File: src/rtl/display_timing_gen.sv
// Raster timing generator with a one-stage pixel output register.
// Walks (x,y) over the full frame, derives syncs/DE, and registers the composited colour.
module display_timing_gen #(
  parameter int          H_ACTIVE = 1280,
  parameter int          H_FP     = 110,
  parameter int          H_SYNC   = 40,
  parameter int          H_BP     = 220,
  parameter int          V_ACTIVE = 720,
  parameter int          V_FP     = 5,
  parameter int          V_SYNC   = 5,
  parameter int          V_BP     = 20,
  parameter bit          SYNC_POL = 1'b1,
  parameter logic [23:0] BG_COLOR = 24'h000000
) (
  input  logic        i_clk,
  input  logic        i_rst,
  output logic [15:0] o_x,
  output logic [15:0] o_y,
  output logic        o_v_sync,
  input  logic [7:0]  i_red,
  input  logic [7:0]  i_green,
  input  logic [7:0]  i_blue,
  input  logic        i_sprite_hit,
  output logic [7:0]  o_vga_r,
  output logic [7:0]  o_vga_g,
  output logic [7:0]  o_vga_b,
  output logic        o_vga_hs,
  output logic        o_vga_vs,
  output logic        o_vga_de,
  output logic        o_frame_start,
  output logic [15:0] o_frame_count
);

  localparam logic [15:0] H_LAST   = 16'(H_ACTIVE + H_FP + H_SYNC + H_BP - 1);
  localparam logic [15:0] V_LAST   = 16'(V_ACTIVE + V_FP + V_SYNC + V_BP - 1);
  localparam logic [15:0] HA       = 16'(H_ACTIVE);
  localparam logic [15:0] VA       = 16'(V_ACTIVE);
  localparam logic [15:0] HS_START = 16'(H_ACTIVE + H_FP);
  localparam logic [15:0] HS_END   = 16'(H_ACTIVE + H_FP + H_SYNC - 1);
  localparam logic [15:0] VS_START = 16'(V_ACTIVE + V_FP);
  localparam logic [15:0] VS_END   = 16'(V_ACTIVE + V_FP + V_SYNC - 1);

  logic        x_wrap, y_wrap, frame_wrap;
  logic [15:0] x_next, y_next;
  logic        vs_next, hs0, de0;
  logic [23:0] pix0;

  always_comb begin
    x_wrap     = (o_x == H_LAST);
    y_wrap     = (o_y == V_LAST);
    frame_wrap = x_wrap && y_wrap;
    x_next     = x_wrap ? 16'd0 : o_x + 16'd1;
    y_next     = o_y;
    if (x_wrap) y_next = y_wrap ? 16'd0 : o_y + 16'd1;
    // Computed from the next row so the registered vsync only moves with the line wrap.
    vs_next    = (y_next >= VS_START) && (y_next <= VS_END);
    hs0        = (o_x >= HS_START) && (o_x <= HS_END);
    de0        = (o_x < HA) && (o_y < VA);
    // Ternary with a known select keeps unknown layer colour out of blanking/background.
    pix0       = 24'h000000;
    if (de0) pix0 = i_sprite_hit ? {i_red, i_green, i_blue} : BG_COLOR;
  end

  assign o_frame_start = (o_x == 16'd0) && (o_y == 16'd0);

  always_ff @(posedge i_clk) begin
    if (i_rst) begin
      o_x                         <= 16'd0;
      o_y                         <= 16'd0;
      o_v_sync                    <= 1'b0;
      o_frame_count               <= 16'd0;
      {o_vga_r, o_vga_g, o_vga_b} <= 24'h000000;
      o_vga_de                    <= 1'b0;
      o_vga_hs                    <= ~SYNC_POL;
      o_vga_vs                    <= ~SYNC_POL;
    end else begin
      o_x      <= x_next;
      o_y      <= y_next;
      o_v_sync <= vs_next;
      if (frame_wrap) o_frame_count <= o_frame_count + 16'd1;
      {o_vga_r, o_vga_g, o_vga_b} <= pix0;
      o_vga_de <= de0;
      o_vga_hs <= hs0 ? SYNC_POL : ~SYNC_POL;
      o_vga_vs <= o_v_sync ? SYNC_POL : ~SYNC_POL;
    end
  end

endmodule
File: config.mk
export PLATFORM = asap7
export DESIGN_NAME = display_timing_gen
export DESIGN_NICKNAME = d
export VERILOG_FILES = /design/src/rtl/display_timing_gen.sv
export SDC_FILE = /design/constraint.sdc
export NUM_CORES = 1
export LEC_CHECK = 0
export ABC_AREA = 1
export BUFFER_PORTS_ARGS = -buffer_cell BUFx2_ASAP7_75t_R
export CORE_MARGIN = 2
export CORE_UTILIZATION = 32
export CORNER = TC
export CTS_BUF_LIST = BUFx2_ASAP7_75t_R
export DETAILED_ROUTE_END_ITERATION = 10
export PLACE_DENSITY = 0.65
export SYNTH_ARGS = -nofsm -noshare
export SYNTH_HDL_FRONTEND = slang
export SYNTH_SLANG_ARGS = --single-unit
File: constraint.sdc
# times in ps, capacitances in fF
create_clock -name i_clk -period 640 [get_ports i_clk]
set_input_delay 96 -clock i_clk [delete_from_list [all_inputs] [get_ports i_clk]]
set_output_delay 96 -clock i_clk [all_outputs]
set_load 2 [all_outputs]
==> flow_summary.html, run 1 <==
<table>
<tr><th>Metric</th><th>Value</th></tr>
<tr><th colspan="2">Power and ir drop</th></tr>
<tr><td>Power Density</td><td>approximately 3200 nW/um2</td></tr>
<tr><td>Pleak</td><td>67.4 nW</td></tr>
<tr><td>Portion of total power attributed to sequential cells</td><td>between 60% and 70%</td></tr>
<tr><td>Switching power summed over all nets</td><td>0.0630 mW</td></tr>
<tr><td>Internal</td><td>between 0.15 and 0.2 mW</td></tr>
<tr><td>Share of power burned in the clock network</td><td>30.8%</td></tr>
<tr><td>Comb pwr share</td><td>7.3%</td></tr>
<tr><td>Share of total power consumed by net switching</td><td>27.3%</td></tr>
<tr><td>Peak VDD IR</td><td>between 0.7 and 0.8 mV</td></tr>
<tr><th colspan="2">Timing</th></tr>
<tr><td>Post-route setup slack</td><td>227 ps</td></tr>
<tr><td>Highest clock rate</td><td>2420 MHz</td></tr>
<tr><td>Clock period minus worst slack</td><td>413 ps</td></tr>
<tr><td>Count of final hold-check violations</td><td>0</td></tr>
<tr><td>Period utilisation layout</td><td>64.6%</td></tr>
<tr><td>Sum of negative setup slack</td><td>0 ps</td></tr>
<tr><td>Actual slew at the worst max-slew pin</td><td>~140 ps</td></tr>
<tr><td>Final Slew Violations</td><td>0</td></tr>
<tr><td>Setup violation total in the final timing report</td><td>0</td></tr>
<tr><td>Max-slew headroom</td><td>55.8%</td></tr>
<tr><td>Skew final</td><td>roughly 7.4 ps</td></tr>
<tr><td>RSZ-0062 raised after global routing</td><td>no</td></tr>
<tr><th colspan="2">Yosys</th></tr>
<tr><td>Share of async-settable or async-resettable flops after synthesis</td><td>0%</td></tr>
<tr><td>Cell taking the most area after synthesis</td><td>DFFHQNx1_ASAP7_75t_R</td></tr>
<tr><td>Average size of a mapped cell</td><td>~0.12 um2</td></tr>
<tr><td>Ys Warns</td><td>1</td></tr>
<tr><td>Ys flop type</td><td>DFFHQNx1_ASAP7_75t_R</td></tr>
<tr><td>Net Count, Synth</td><td>approximately 530</td></tr>
<tr><td>Cell area after synthesis</td><td>approximately 61 um2</td></tr>
<tr><td>Share of synthesized area occupied by flip-flops and latches</td><td>between 30% and 40%</td></tr>
<tr><td>Biggest area contributors in the synthesized netlist</td><td>DFFHQNx1_ASAP7_75t_R (36%), NOR2x1_ASAP7_75t_R (9.3%), AND3x1_ASAP7_75t_R (6.7%), NAND2x1_ASAP7_75t_R (6.0%), INVx1_ASAP7_75t_R (5.8%)</td></tr>
<tr><td>Number of distinct standard cells referenced by the synthesized netlist</td><td>34</td></tr>
<tr><td>Top-area cell type share of the netlist area</td><td>36.1%</td></tr>
<tr><td>Number of instances in the synthesized netlist</td><td>about 500</td></tr>
<tr><td>Synthesized flop and latch total</td><td>76</td></tr>
<tr><td>Leading cell type by number of instances after synthesis</td><td>INVx1_ASAP7_75t_R</td></tr>
<tr><td>Most instantiated cells after synthesis</td><td>INVx1_ASAP7_75t_R (81), DFFHQNx1_ASAP7_75t_R (76), NOR2x1_ASAP7_75t_R (65), AND3x1_ASAP7_75t_R (47), NAND2x1_ASAP7_75t_R (42)</td></tr>
<tr><th colspan="2">Die</th></tr>
<tr><td>Starting Density</td><td>33.1%</td></tr>
<tr><td>Standard-cell rows</td><td>50</td></tr>
<tr><td>Die Span Y</td><td>between 15 and 20 um</td></tr>
<tr><td>Core area</td><td>186 um2</td></tr>
<tr><td>Die footprint</td><td>319 um2</td></tr>
<tr><td>Floorplan die width</td><td>~18 um</td></tr>
<tr><td>Boundary pin count</td><td>about 100</td></tr>
<tr><th colspan="2">Layout</th></tr>
<tr><td>Number of nets in the finished design</td><td>629</td></tr>
<tr><td>Fraction of final layout cells with drive strength greater than 1</td><td>36.2%</td></tr>
<tr><td>Area delta synth-&gt;final</td><td>16.1%</td></tr>
<tr><td>Fill cell total of the finished layout</td><td>933</td></tr>
<tr><td>ANT cells</td><td>0</td></tr>
<tr><td>Non-filler cells in the finished layout</td><td>between 700 and 800</td></tr>
<tr><th colspan="2">Clock network</th></tr>
<tr><td>Clock network latency to the later pin of the worst-skew pair</td><td>~69 ps</td></tr>
<tr><td>Post_cts resized</td><td>0</td></tr>
<tr><td>CTS hold repair buffers</td><td>0</td></tr>
<tr><td>H-tree Lvls</td><td>3</td></tr>
<tr><td>Count of buffers added by post-CTS timing repair for setup</td><td>0</td></tr>
<tr><td>CTS tree</td><td>built</td></tr>
<tr><td>Clock buffer count from CTS</td><td>9</td></tr>
<tr><td>Clock Sinks</td><td>between 70 and 80</td></tr>
<tr><td>Buffer depth of the longest clock path</td><td>2</td></tr>
<tr><td>Clock transition at the registers of the reported paths</td><td>39 ps</td></tr>
<tr><td>Library cell used as clock root buffer</td><td>BUFx2_ASAP7_75t_R</td></tr>
<tr><th colspan="2">Routing</th></tr>
<tr><td>Number of search-and-repair iterations in the first detailed-routing pass</td><td>4</td></tr>
<tr><td>Routed via count</td><td>4,199</td></tr>
<tr><td>Wire length on M2</td><td>around 540 um</td></tr>
<tr><td>Routed length on M4</td><td>109 um</td></tr>
<tr><td>Final Routed Wirelength</td><td>1350 um</td></tr>
<tr><td>Antenna-violating nets left</td><td>0</td></tr>
<tr><td>Routed length per instance</td><td>between 1.5 and 2 um</td></tr>
<tr><td>Routed vias/inst</td><td>5.94</td></tr>
<tr><td>DRC violations left</td><td>0</td></tr>
<tr><td>M3 WL</td><td>632 um</td></tr>
<tr><td>Iteration-0 DRC count of the detailed router</td><td>85</td></tr>
<tr><th colspan="2">Placed design</th></tr>
<tr><td>Placed cells</td><td>691</td></tr>
<tr><td>Estimated wirelength of the detail-placed design</td><td>about 1100 um</td></tr>
<tr><td>Routability congestion estimate from global placement</td><td>0.546</td></tr>
<tr><td>Port Buffer Count</td><td>103</td></tr>
<tr><td>Worst Setup Slack post-DPL</td><td>about 220 ps</td></tr>
<tr><th colspan="2">Global routing</th></tr>
<tr><td>Vias in the first global route</td><td>slightly above 4,000</td></tr>
<tr><td>Remaining Overflow, GRT</td><td>0</td></tr>
<tr><td>Total track usage</td><td>5.15%</td></tr>
<tr><td>Largest net degree at the start of global routing</td><td>26</td></tr>
<tr><td>Global-route wire length before repair</td><td>2100 um</td></tr>
<tr><th colspan="2">Flow run</th></tr>
<tr><td>Number of max-cap violations</td><td>0</td></tr>
<tr><th colspan="2">Critical path</th></tr>
<tr><td>Critical Path RT</td><td>544 ps</td></tr>
<tr><td>Arr. time, crit path</td><td>317 ps</td></tr>
<tr><td>Crit path max fanout</td><td>7</td></tr>
<tr><td>Startpoint-to-endpoint class of the critical path</td><td>flop to output pin</td></tr>
<tr><td>Kind of end point of the critical path</td><td>output pin</td></tr>
<tr><td>Startpoint class of the critical path</td><td>flop</td></tr>
<tr><th colspan="2">Outcome</th></tr>
<tr><td>Status</td><td>completed</td></tr>
<tr><th colspan="2">Hold path</th></tr>
<tr><td>Class of the tightest hold or removal check</td><td>input port to flop</td></tr>
</table>
[flip-flops by register name (all words and copies together), names as in the netlist]
name / cells
o_frame_count: 16
o_x: 16
o_y: 16
o_vga_b: 8
o_vga_g: 8
o_vga_r: 8
o_v_sync: 1
o_vga_de: 1
o_vga_hs: 1
o_vga_vs: 1
[power groups by stage]
| stage | logic [mW] | clock network [mW] | registers [mW] |
|---|---|---|---|
| CTS | 0.0171 | 0.0725 | 0.143 |
| detailed placement | 0.0171 | 0 | 0.149 |
| global placement | 0.0169 | 0 | 0.149 |
| finish | 0.0169 | 0.0711 | 0.143 |
| global route | 0.0178 | 0.0765 | 0.143 |
| floorplan | 0.0111 | 0 | 0.149 |
[cells by family (layout without fill, tap and decap cells)]
group / Yosys count / after routing / share of synthesized area (%)
and+or+nand+nor: 238 / 238 / 38.6
AOI/OAI and AO/OA: 59 / 59 / 10.3
buffers and inverters: 113 / 216 / 10.4
DFF: 76 / 76 / 36.1
xor gates and xnor gates: 18 / 18 / 4.70
[cells in the final DEF, fill, tap and decap left out]
| master | n |
|---|---|
| XOR2x2_ASAP7_75t_R | 18 |
| OR4x1_ASAP7_75t_R | 3 |
| NAND2x1_ASAP7_75t_R | 42 |
| INVx3_ASAP7_75t_R | 6 |
| INVx4_ASAP7_75t_R | 3 |
| AOI21x1_ASAP7_75t_R | 23 |
| AND4x1_ASAP7_75t_R | 7 |
| INVx5_ASAP7_75t_R | 3 |
| NOR2x1_ASAP7_75t_R | 65 |
| BUFx2_ASAP7_75t_R | 112 |
| DFFHQNx1_ASAP7_75t_R | 76 |
| NOR2x2_ASAP7_75t_R | 11 |
| OAI21x1_ASAP7_75t_R | 7 |
| AND2x2_ASAP7_75t_R | 28 |
| OA211x2_ASAP7_75t_R | 2 |
| AO21x1_ASAP7_75t_R | 17 |
| NAND2x2_ASAP7_75t_R | 12 |
| AND2x4_ASAP7_75t_R | 1 |
| OA21x2_ASAP7_75t_R | 9 |
| AND5x1_ASAP7_75t_R | 3 |
| AND3x4_ASAP7_75t_R | 2 |
| OR2x2_ASAP7_75t_R | 1 |
| INVx2_ASAP7_75t_R | 11 |
| AND3x1_ASAP7_75t_R | 47 |
| OR3x1_ASAP7_75t_R | 4 |
| NAND3x1_ASAP7_75t_R | 5 |
| NOR3x1_ASAP7_75t_R | 6 |
| AND5x2_ASAP7_75t_R | 1 |
| INVx1_ASAP7_75t_R | 81 |
| AOI211x1_ASAP7_75t_R | 1 |
[per-stage QoR]
step	total power, mW	cell area, um2	util [%]	hold WS (ps)
after detailed placement	0.166	70.1	37.7	56.0
after global routing	0.237	71.3	38.4	28.7
after CTS	0.232	71.3	38.4	32.4
final	0.231	71.3	38.4	36.5
after floorplan	0.160	61.4	-	53.2
after global placement	0.166	70.1	37.7	55.4
[worst max-delay path, stage by stage (launching register included)]
cell,delay (ps)
DFFHQNx1_ASAP7_75t_R,103
AND4x1_ASAP7_75t_R,40
AND5x1_ASAP7_75t_R,42
AND5x1_ASAP7_75t_R,40
BUFx2_ASAP7_75t_R,24
[final timing paths]
| path | endpoint | depth (start not counted) | startpoint | slack, ps |
|---|---|---|---|---|
| worst min register to register | o_vga_vs | 1 | o_v_sync | 56 |
| worst max-delay path | o_frame_start | 4 | o_y[1] | 227 |
| worst max register to register | o_x[10] | 9 | o_x[4] | 257 |
| worst min-delay path | o_vga_r[6] | 2 | i_red[6] | 36 |
[final cells by class]
class / instances / area [um2] / area share, %
clock buffer: 9 / 0.656 / 0.920
sequential: 76 / 22.2 / 31.1
inverter: 97 / 4.65 / 6.52
clock inverter: 7 / 0.539 / 0.756
multi-input combinational: 315 / 32.9 / 46.1
tap: 100 / 2.92 / 4.09
timing repair buffer: 103 / 7.51 / 10.5
[per-layer routing]
layer | vias to the layer above | part of all wire [%] | GRT usage, %
M7 | - | 0 | 0
M6 | 0 | 0 | 0
M5 | 0 | 5.1 | 2.30
M4 | 78 | 8.1 | 2.02
M3 | 208 | 47 | 9.95
M2 | 2157 | 40 | 10.9
M1 | 1756 | - | -
(Power assumes the default switching activity.)
==> run 2, diff against run 1 <==
Settings changed: PLACE_DENSITY 0.65 to 0.67.
Clock period 640 ps to 370 ps, I/O delays scaled along.
==> run 2 against run 1 <==
  * Largest cell class unchanged
  * Cell area up 5.0%
  * Non-clock buffer count up 41
  * Total power up 80%
  * Global-route usage up 0.21 points
  * Final cell count up 5.8%
  * Worst hold slack worse by 25 ps
  * Clock power up 90%
  * Core utilization up 1.9 points
  * Setup slack worse by 220 ps
==> flow_summary.html, run 2 (same netlist as run 1, synthesis figures left out) <==
<table>
<tr><th>Metric</th><th>Value</th></tr>
<tr><th colspan="2">Global routing</th></tr>
<tr><td>Remaining Overflow, GRT</td><td>0</td></tr>
<tr><td>Global-route wire length before repair</td><td>~2200 um</td></tr>
<tr><td>Largest net degree at the start of global routing</td><td>26</td></tr>
<tr><td>Total track usage</td><td>5.36%</td></tr>
<tr><td>Vias in the first global route</td><td>4,272</td></tr>
<tr><th colspan="2">Power and ir drop</th></tr>
<tr><td>Peak VDD IR</td><td>1.47 mV</td></tr>
<tr><td>Comb pwr share</td><td>about 8.5%</td></tr>
<tr><td>Share of total power consumed by net switching</td><td>28.3%</td></tr>
<tr><td>Share of power burned in the clock network</td><td>about 32%</td></tr>
<tr><td>Pleak</td><td>72.4 nW</td></tr>
<tr><td>Portion of total power attributed to sequential cells</td><td>59.2%</td></tr>
<tr><td>Switching power summed over all nets</td><td>0.118 mW</td></tr>
<tr><td>Overall power of the completed layout</td><td>0.417 mW</td></tr>
<tr><td>Power Density</td><td>5560 nW/um2</td></tr>
<tr><td>Internal</td><td>roughly 0.3 mW</td></tr>
<tr><th colspan="2">Die</th></tr>
<tr><td>Die Span Y</td><td>17.9 um</td></tr>
<tr><td>Boundary pin count</td><td>104</td></tr>
<tr><td>Starting Density</td><td>33.1%</td></tr>
<tr><td>Floorplan die width</td><td>~18 um</td></tr>
<tr><td>Die footprint</td><td>around 320 um2</td></tr>
<tr><td>Core area</td><td>186 um2</td></tr>
<tr><td>Standard-cell rows</td><td>50</td></tr>
<tr><th colspan="2">Layout</th></tr>
<tr><td>Fill cell total of the finished layout</td><td>900</td></tr>
<tr><td>ANT cells</td><td>0</td></tr>
<tr><td>Storage element area</td><td>~22 um2</td></tr>
<tr><td>Number of nets in the finished design</td><td>670</td></tr>
<tr><td>Fraction of final layout cells with drive strength greater than 1</td><td>between 40% and 50%</td></tr>
<tr><td>Top Registers</td><td>o_frame_count (16), o_x (16), o_y (16)</td></tr>
<tr><td>Final design instance area without fill</td><td>74.9 um2</td></tr>
<tr><td>Most common cell after layout, fill and taps aside</td><td>BUFx2_ASAP7_75t_R</td></tr>
<tr><td>Area delta synth-&gt;final</td><td>21.9%</td></tr>
<tr><td>Footprint of the multi-input gates</td><td>32.9 um2</td></tr>
<tr><td>Commonest cells after routing, fill and taps aside</td><td>BUFx2_ASAP7_75t_R (136), INVx1_ASAP7_75t_R (81), DFFHQNx1_ASAP7_75t_R (76)</td></tr>
<tr><th colspan="2">Routing</th></tr>
<tr><td>M3 WL</td><td>655 um</td></tr>
<tr><td>Routed length per instance</td><td>approximately 1.9 um</td></tr>
<tr><td>Iteration-0 DRC count of the detailed router</td><td>68</td></tr>
<tr><td>Routed via count</td><td>4,420</td></tr>
<tr><td>Wire length on M2</td><td>~560 um</td></tr>
<tr><td>Routed vias/inst</td><td>5.91</td></tr>
<tr><td>Antenna-violating nets left</td><td>0</td></tr>
<tr><td>DRC violations left</td><td>0</td></tr>
<tr><td>Routed length on M4</td><td>114 um</td></tr>
<tr><td>Final Routed Wirelength</td><td>1410 um</td></tr>
<tr><td>Number of search-and-repair iterations in the first detailed-routing pass</td><td>4</td></tr>
<tr><th colspan="2">Critical path</th></tr>
<tr><td>Startpoint-to-endpoint class of the critical path</td><td>flop to output pin</td></tr>
<tr><td>Critical Path RT</td><td>315 ps</td></tr>
<tr><td>Crit path max fanout</td><td>3</td></tr>
<tr><td>Startpoint class of the critical path</td><td>flop</td></tr>
<tr><td>Kind of end point of the critical path</td><td>output pin</td></tr>
<tr><td>Arr. time, crit path</td><td>304 ps</td></tr>
<tr><th colspan="2">Outcome</th></tr>
<tr><td>Status</td><td>completed</td></tr>
<tr><th colspan="2">Placed design</th></tr>
<tr><td>Port Buffer Count</td><td>103</td></tr>
<tr><td>Routability congestion estimate from global placement</td><td>roughly 0.57</td></tr>
<tr><td>Total cell area at the placement stage</td><td>71.4 um2</td></tr>
<tr><td>Estimated wirelength of the detail-placed design</td><td>1120 um</td></tr>
<tr><th colspan="2">Timing</th></tr>
<tr><td>Max-slew headroom</td><td>70.0%</td></tr>
<tr><td>RSZ-0062 raised after global routing</td><td>yes</td></tr>
<tr><td>Final Slew Violations</td><td>0</td></tr>
<tr><td>Count of final hold-check violations</td><td>0</td></tr>
<tr><td>Setup violation total in the final timing report</td><td>0</td></tr>
<tr><td>Highest clock rate</td><td>2780 MHz</td></tr>
<tr><td>Clock period minus worst slack</td><td>360 ps</td></tr>
<tr><td>Actual slew at the worst max-slew pin</td><td>96.1 ps</td></tr>
<tr><td>Period utilisation layout</td><td>a little over nine tenths</td></tr>
<tr><td>Skew final</td><td>8.49 ps</td></tr>
<tr><th colspan="2">Clock network</th></tr>
<tr><td>Clock network latency to the later pin of the worst-skew pair</td><td>70 ps</td></tr>
<tr><td>Clock buffer count from CTS</td><td>9</td></tr>
<tr><td>H-tree Lvls</td><td>3</td></tr>
<tr><td>Clock Sinks</td><td>76</td></tr>
<tr><td>CTS tree</td><td>built</td></tr>
<tr><td>Library cell used as clock root buffer</td><td>BUFx2_ASAP7_75t_R</td></tr>
<tr><td>Clock transition at the registers of the reported paths</td><td>between 40 and 50 ps</td></tr>
<tr><td>Buffer depth of the longest clock path</td><td>2</td></tr>
<tr><th colspan="2">Flow run</th></tr>
<tr><td>Number of max-cap violations</td><td>0</td></tr>
<tr><th colspan="2">Hold path</th></tr>
<tr><td>Class of the tightest hold or removal check</td><td>input port to flop</td></tr>
</table>
==> run 2: changes by cell type in the layout (fill, tap and decap cells not counted) <==
| cell | change |
|---|---|
| BUFx2_ASAP7_75t_R | +24 |
| BUFx3_ASAP7_75t_R | +18 |
| INVx2_ASAP7_75t_R | -3 |
| INVx4_ASAP7_75t_R | +2 |
| CKINVDCx5p33_ASAP7_75t_R | +1 |
| INVx3_ASAP7_75t_R | -1 |
==> run 2: path summary, 6_finish.rpt <==
kind	from	to	slack, ps	depth (start not counted)
worst max-delay path	o_x[4]	o_frame_start	10	5
worst min-delay path	i_blue[2]	o_vga_b[2]	12	3
worst max register to register	o_x[4]	o_v_sync	24	13
worst min register to register	o_v_sync	o_vga_vs	57	1
==> run 2: routing by layer <==
layer	vias to the layer above	global-route usage (%)	share of wire, %
M5	4	2.53	5.5
M1	1838	-	-
M7	-	0	0
M4	74	2.22	8.1
M6	0	0	0
M2	2289	11.1	40
M3	215	10.4	47
==> run 2: cell type report <==
class                           count  share of cell area [%]
Timing Repair Buffer              144                    14.4
Clock inverter                      6                    1.05
Sequential cell                    76                    29.6
Multi-Input combinational cell    315                    43.9
Clock buffer                       10                   0.973
Inverter                           97                    6.21
Tap cell                          100                    3.89
==> run 2: worst max-delay path, stage by stage (launching register included) <==
cell and delay, ps:
DFFHQNx1_ASAP7_75t_R 77, BUFx3_ASAP7_75t_R 30, AND4x1_ASAP7_75t_R 30, AND5x1_ASAP7_75t_R 37
AND5x1_ASAP7_75t_R 39, BUFx3_ASAP7_75t_R 21
==> run 2: what timing repair did <==
| action | in CTS | in global routing |
|---|---|---|
| setup endpoints to repair | 1 | 1 |
| endpoints found under the hold margin | 24 | 0 |
| setup buffers | 1 | 1 |
| cloned | 0 | 0 |
| gates resized for setup | 0 | 1 |
| hold buffers | 24 | 0 |
==> run 2: metrics by stage <==
stage               util (%)  std cells  worst slack, ps  hold slack [ps]  TNS (ps)
floorplan                  -        504             50.2             53.2         0
global placement        38.4        706             36.3             60.1         0
detailed placement      38.4        706             30.9             57.5         0
CTS                     40.2        747             1.40             7.04         0
global route            40.3        748            -6.98             1.82     -6.98
finish                  40.3        748             10.5             11.6         0
==> run 2: power groups by stage <==
| stage | sequential, mW | clock [mW] | combinational (mW) |
|---|---|---|---|
| after floorplan | 0.258 | 0 | 0.0191 |
| after global placement | 0.258 | 0 | 0.0308 |
| after detailed placement | 0.258 | 0 | 0.0310 |
| after CTS | 0.247 | 0.137 | 0.0354 |
| after global routing | 0.247 | 0.146 | 0.0371 |
| final | 0.247 | 0.135 | 0.0353 |
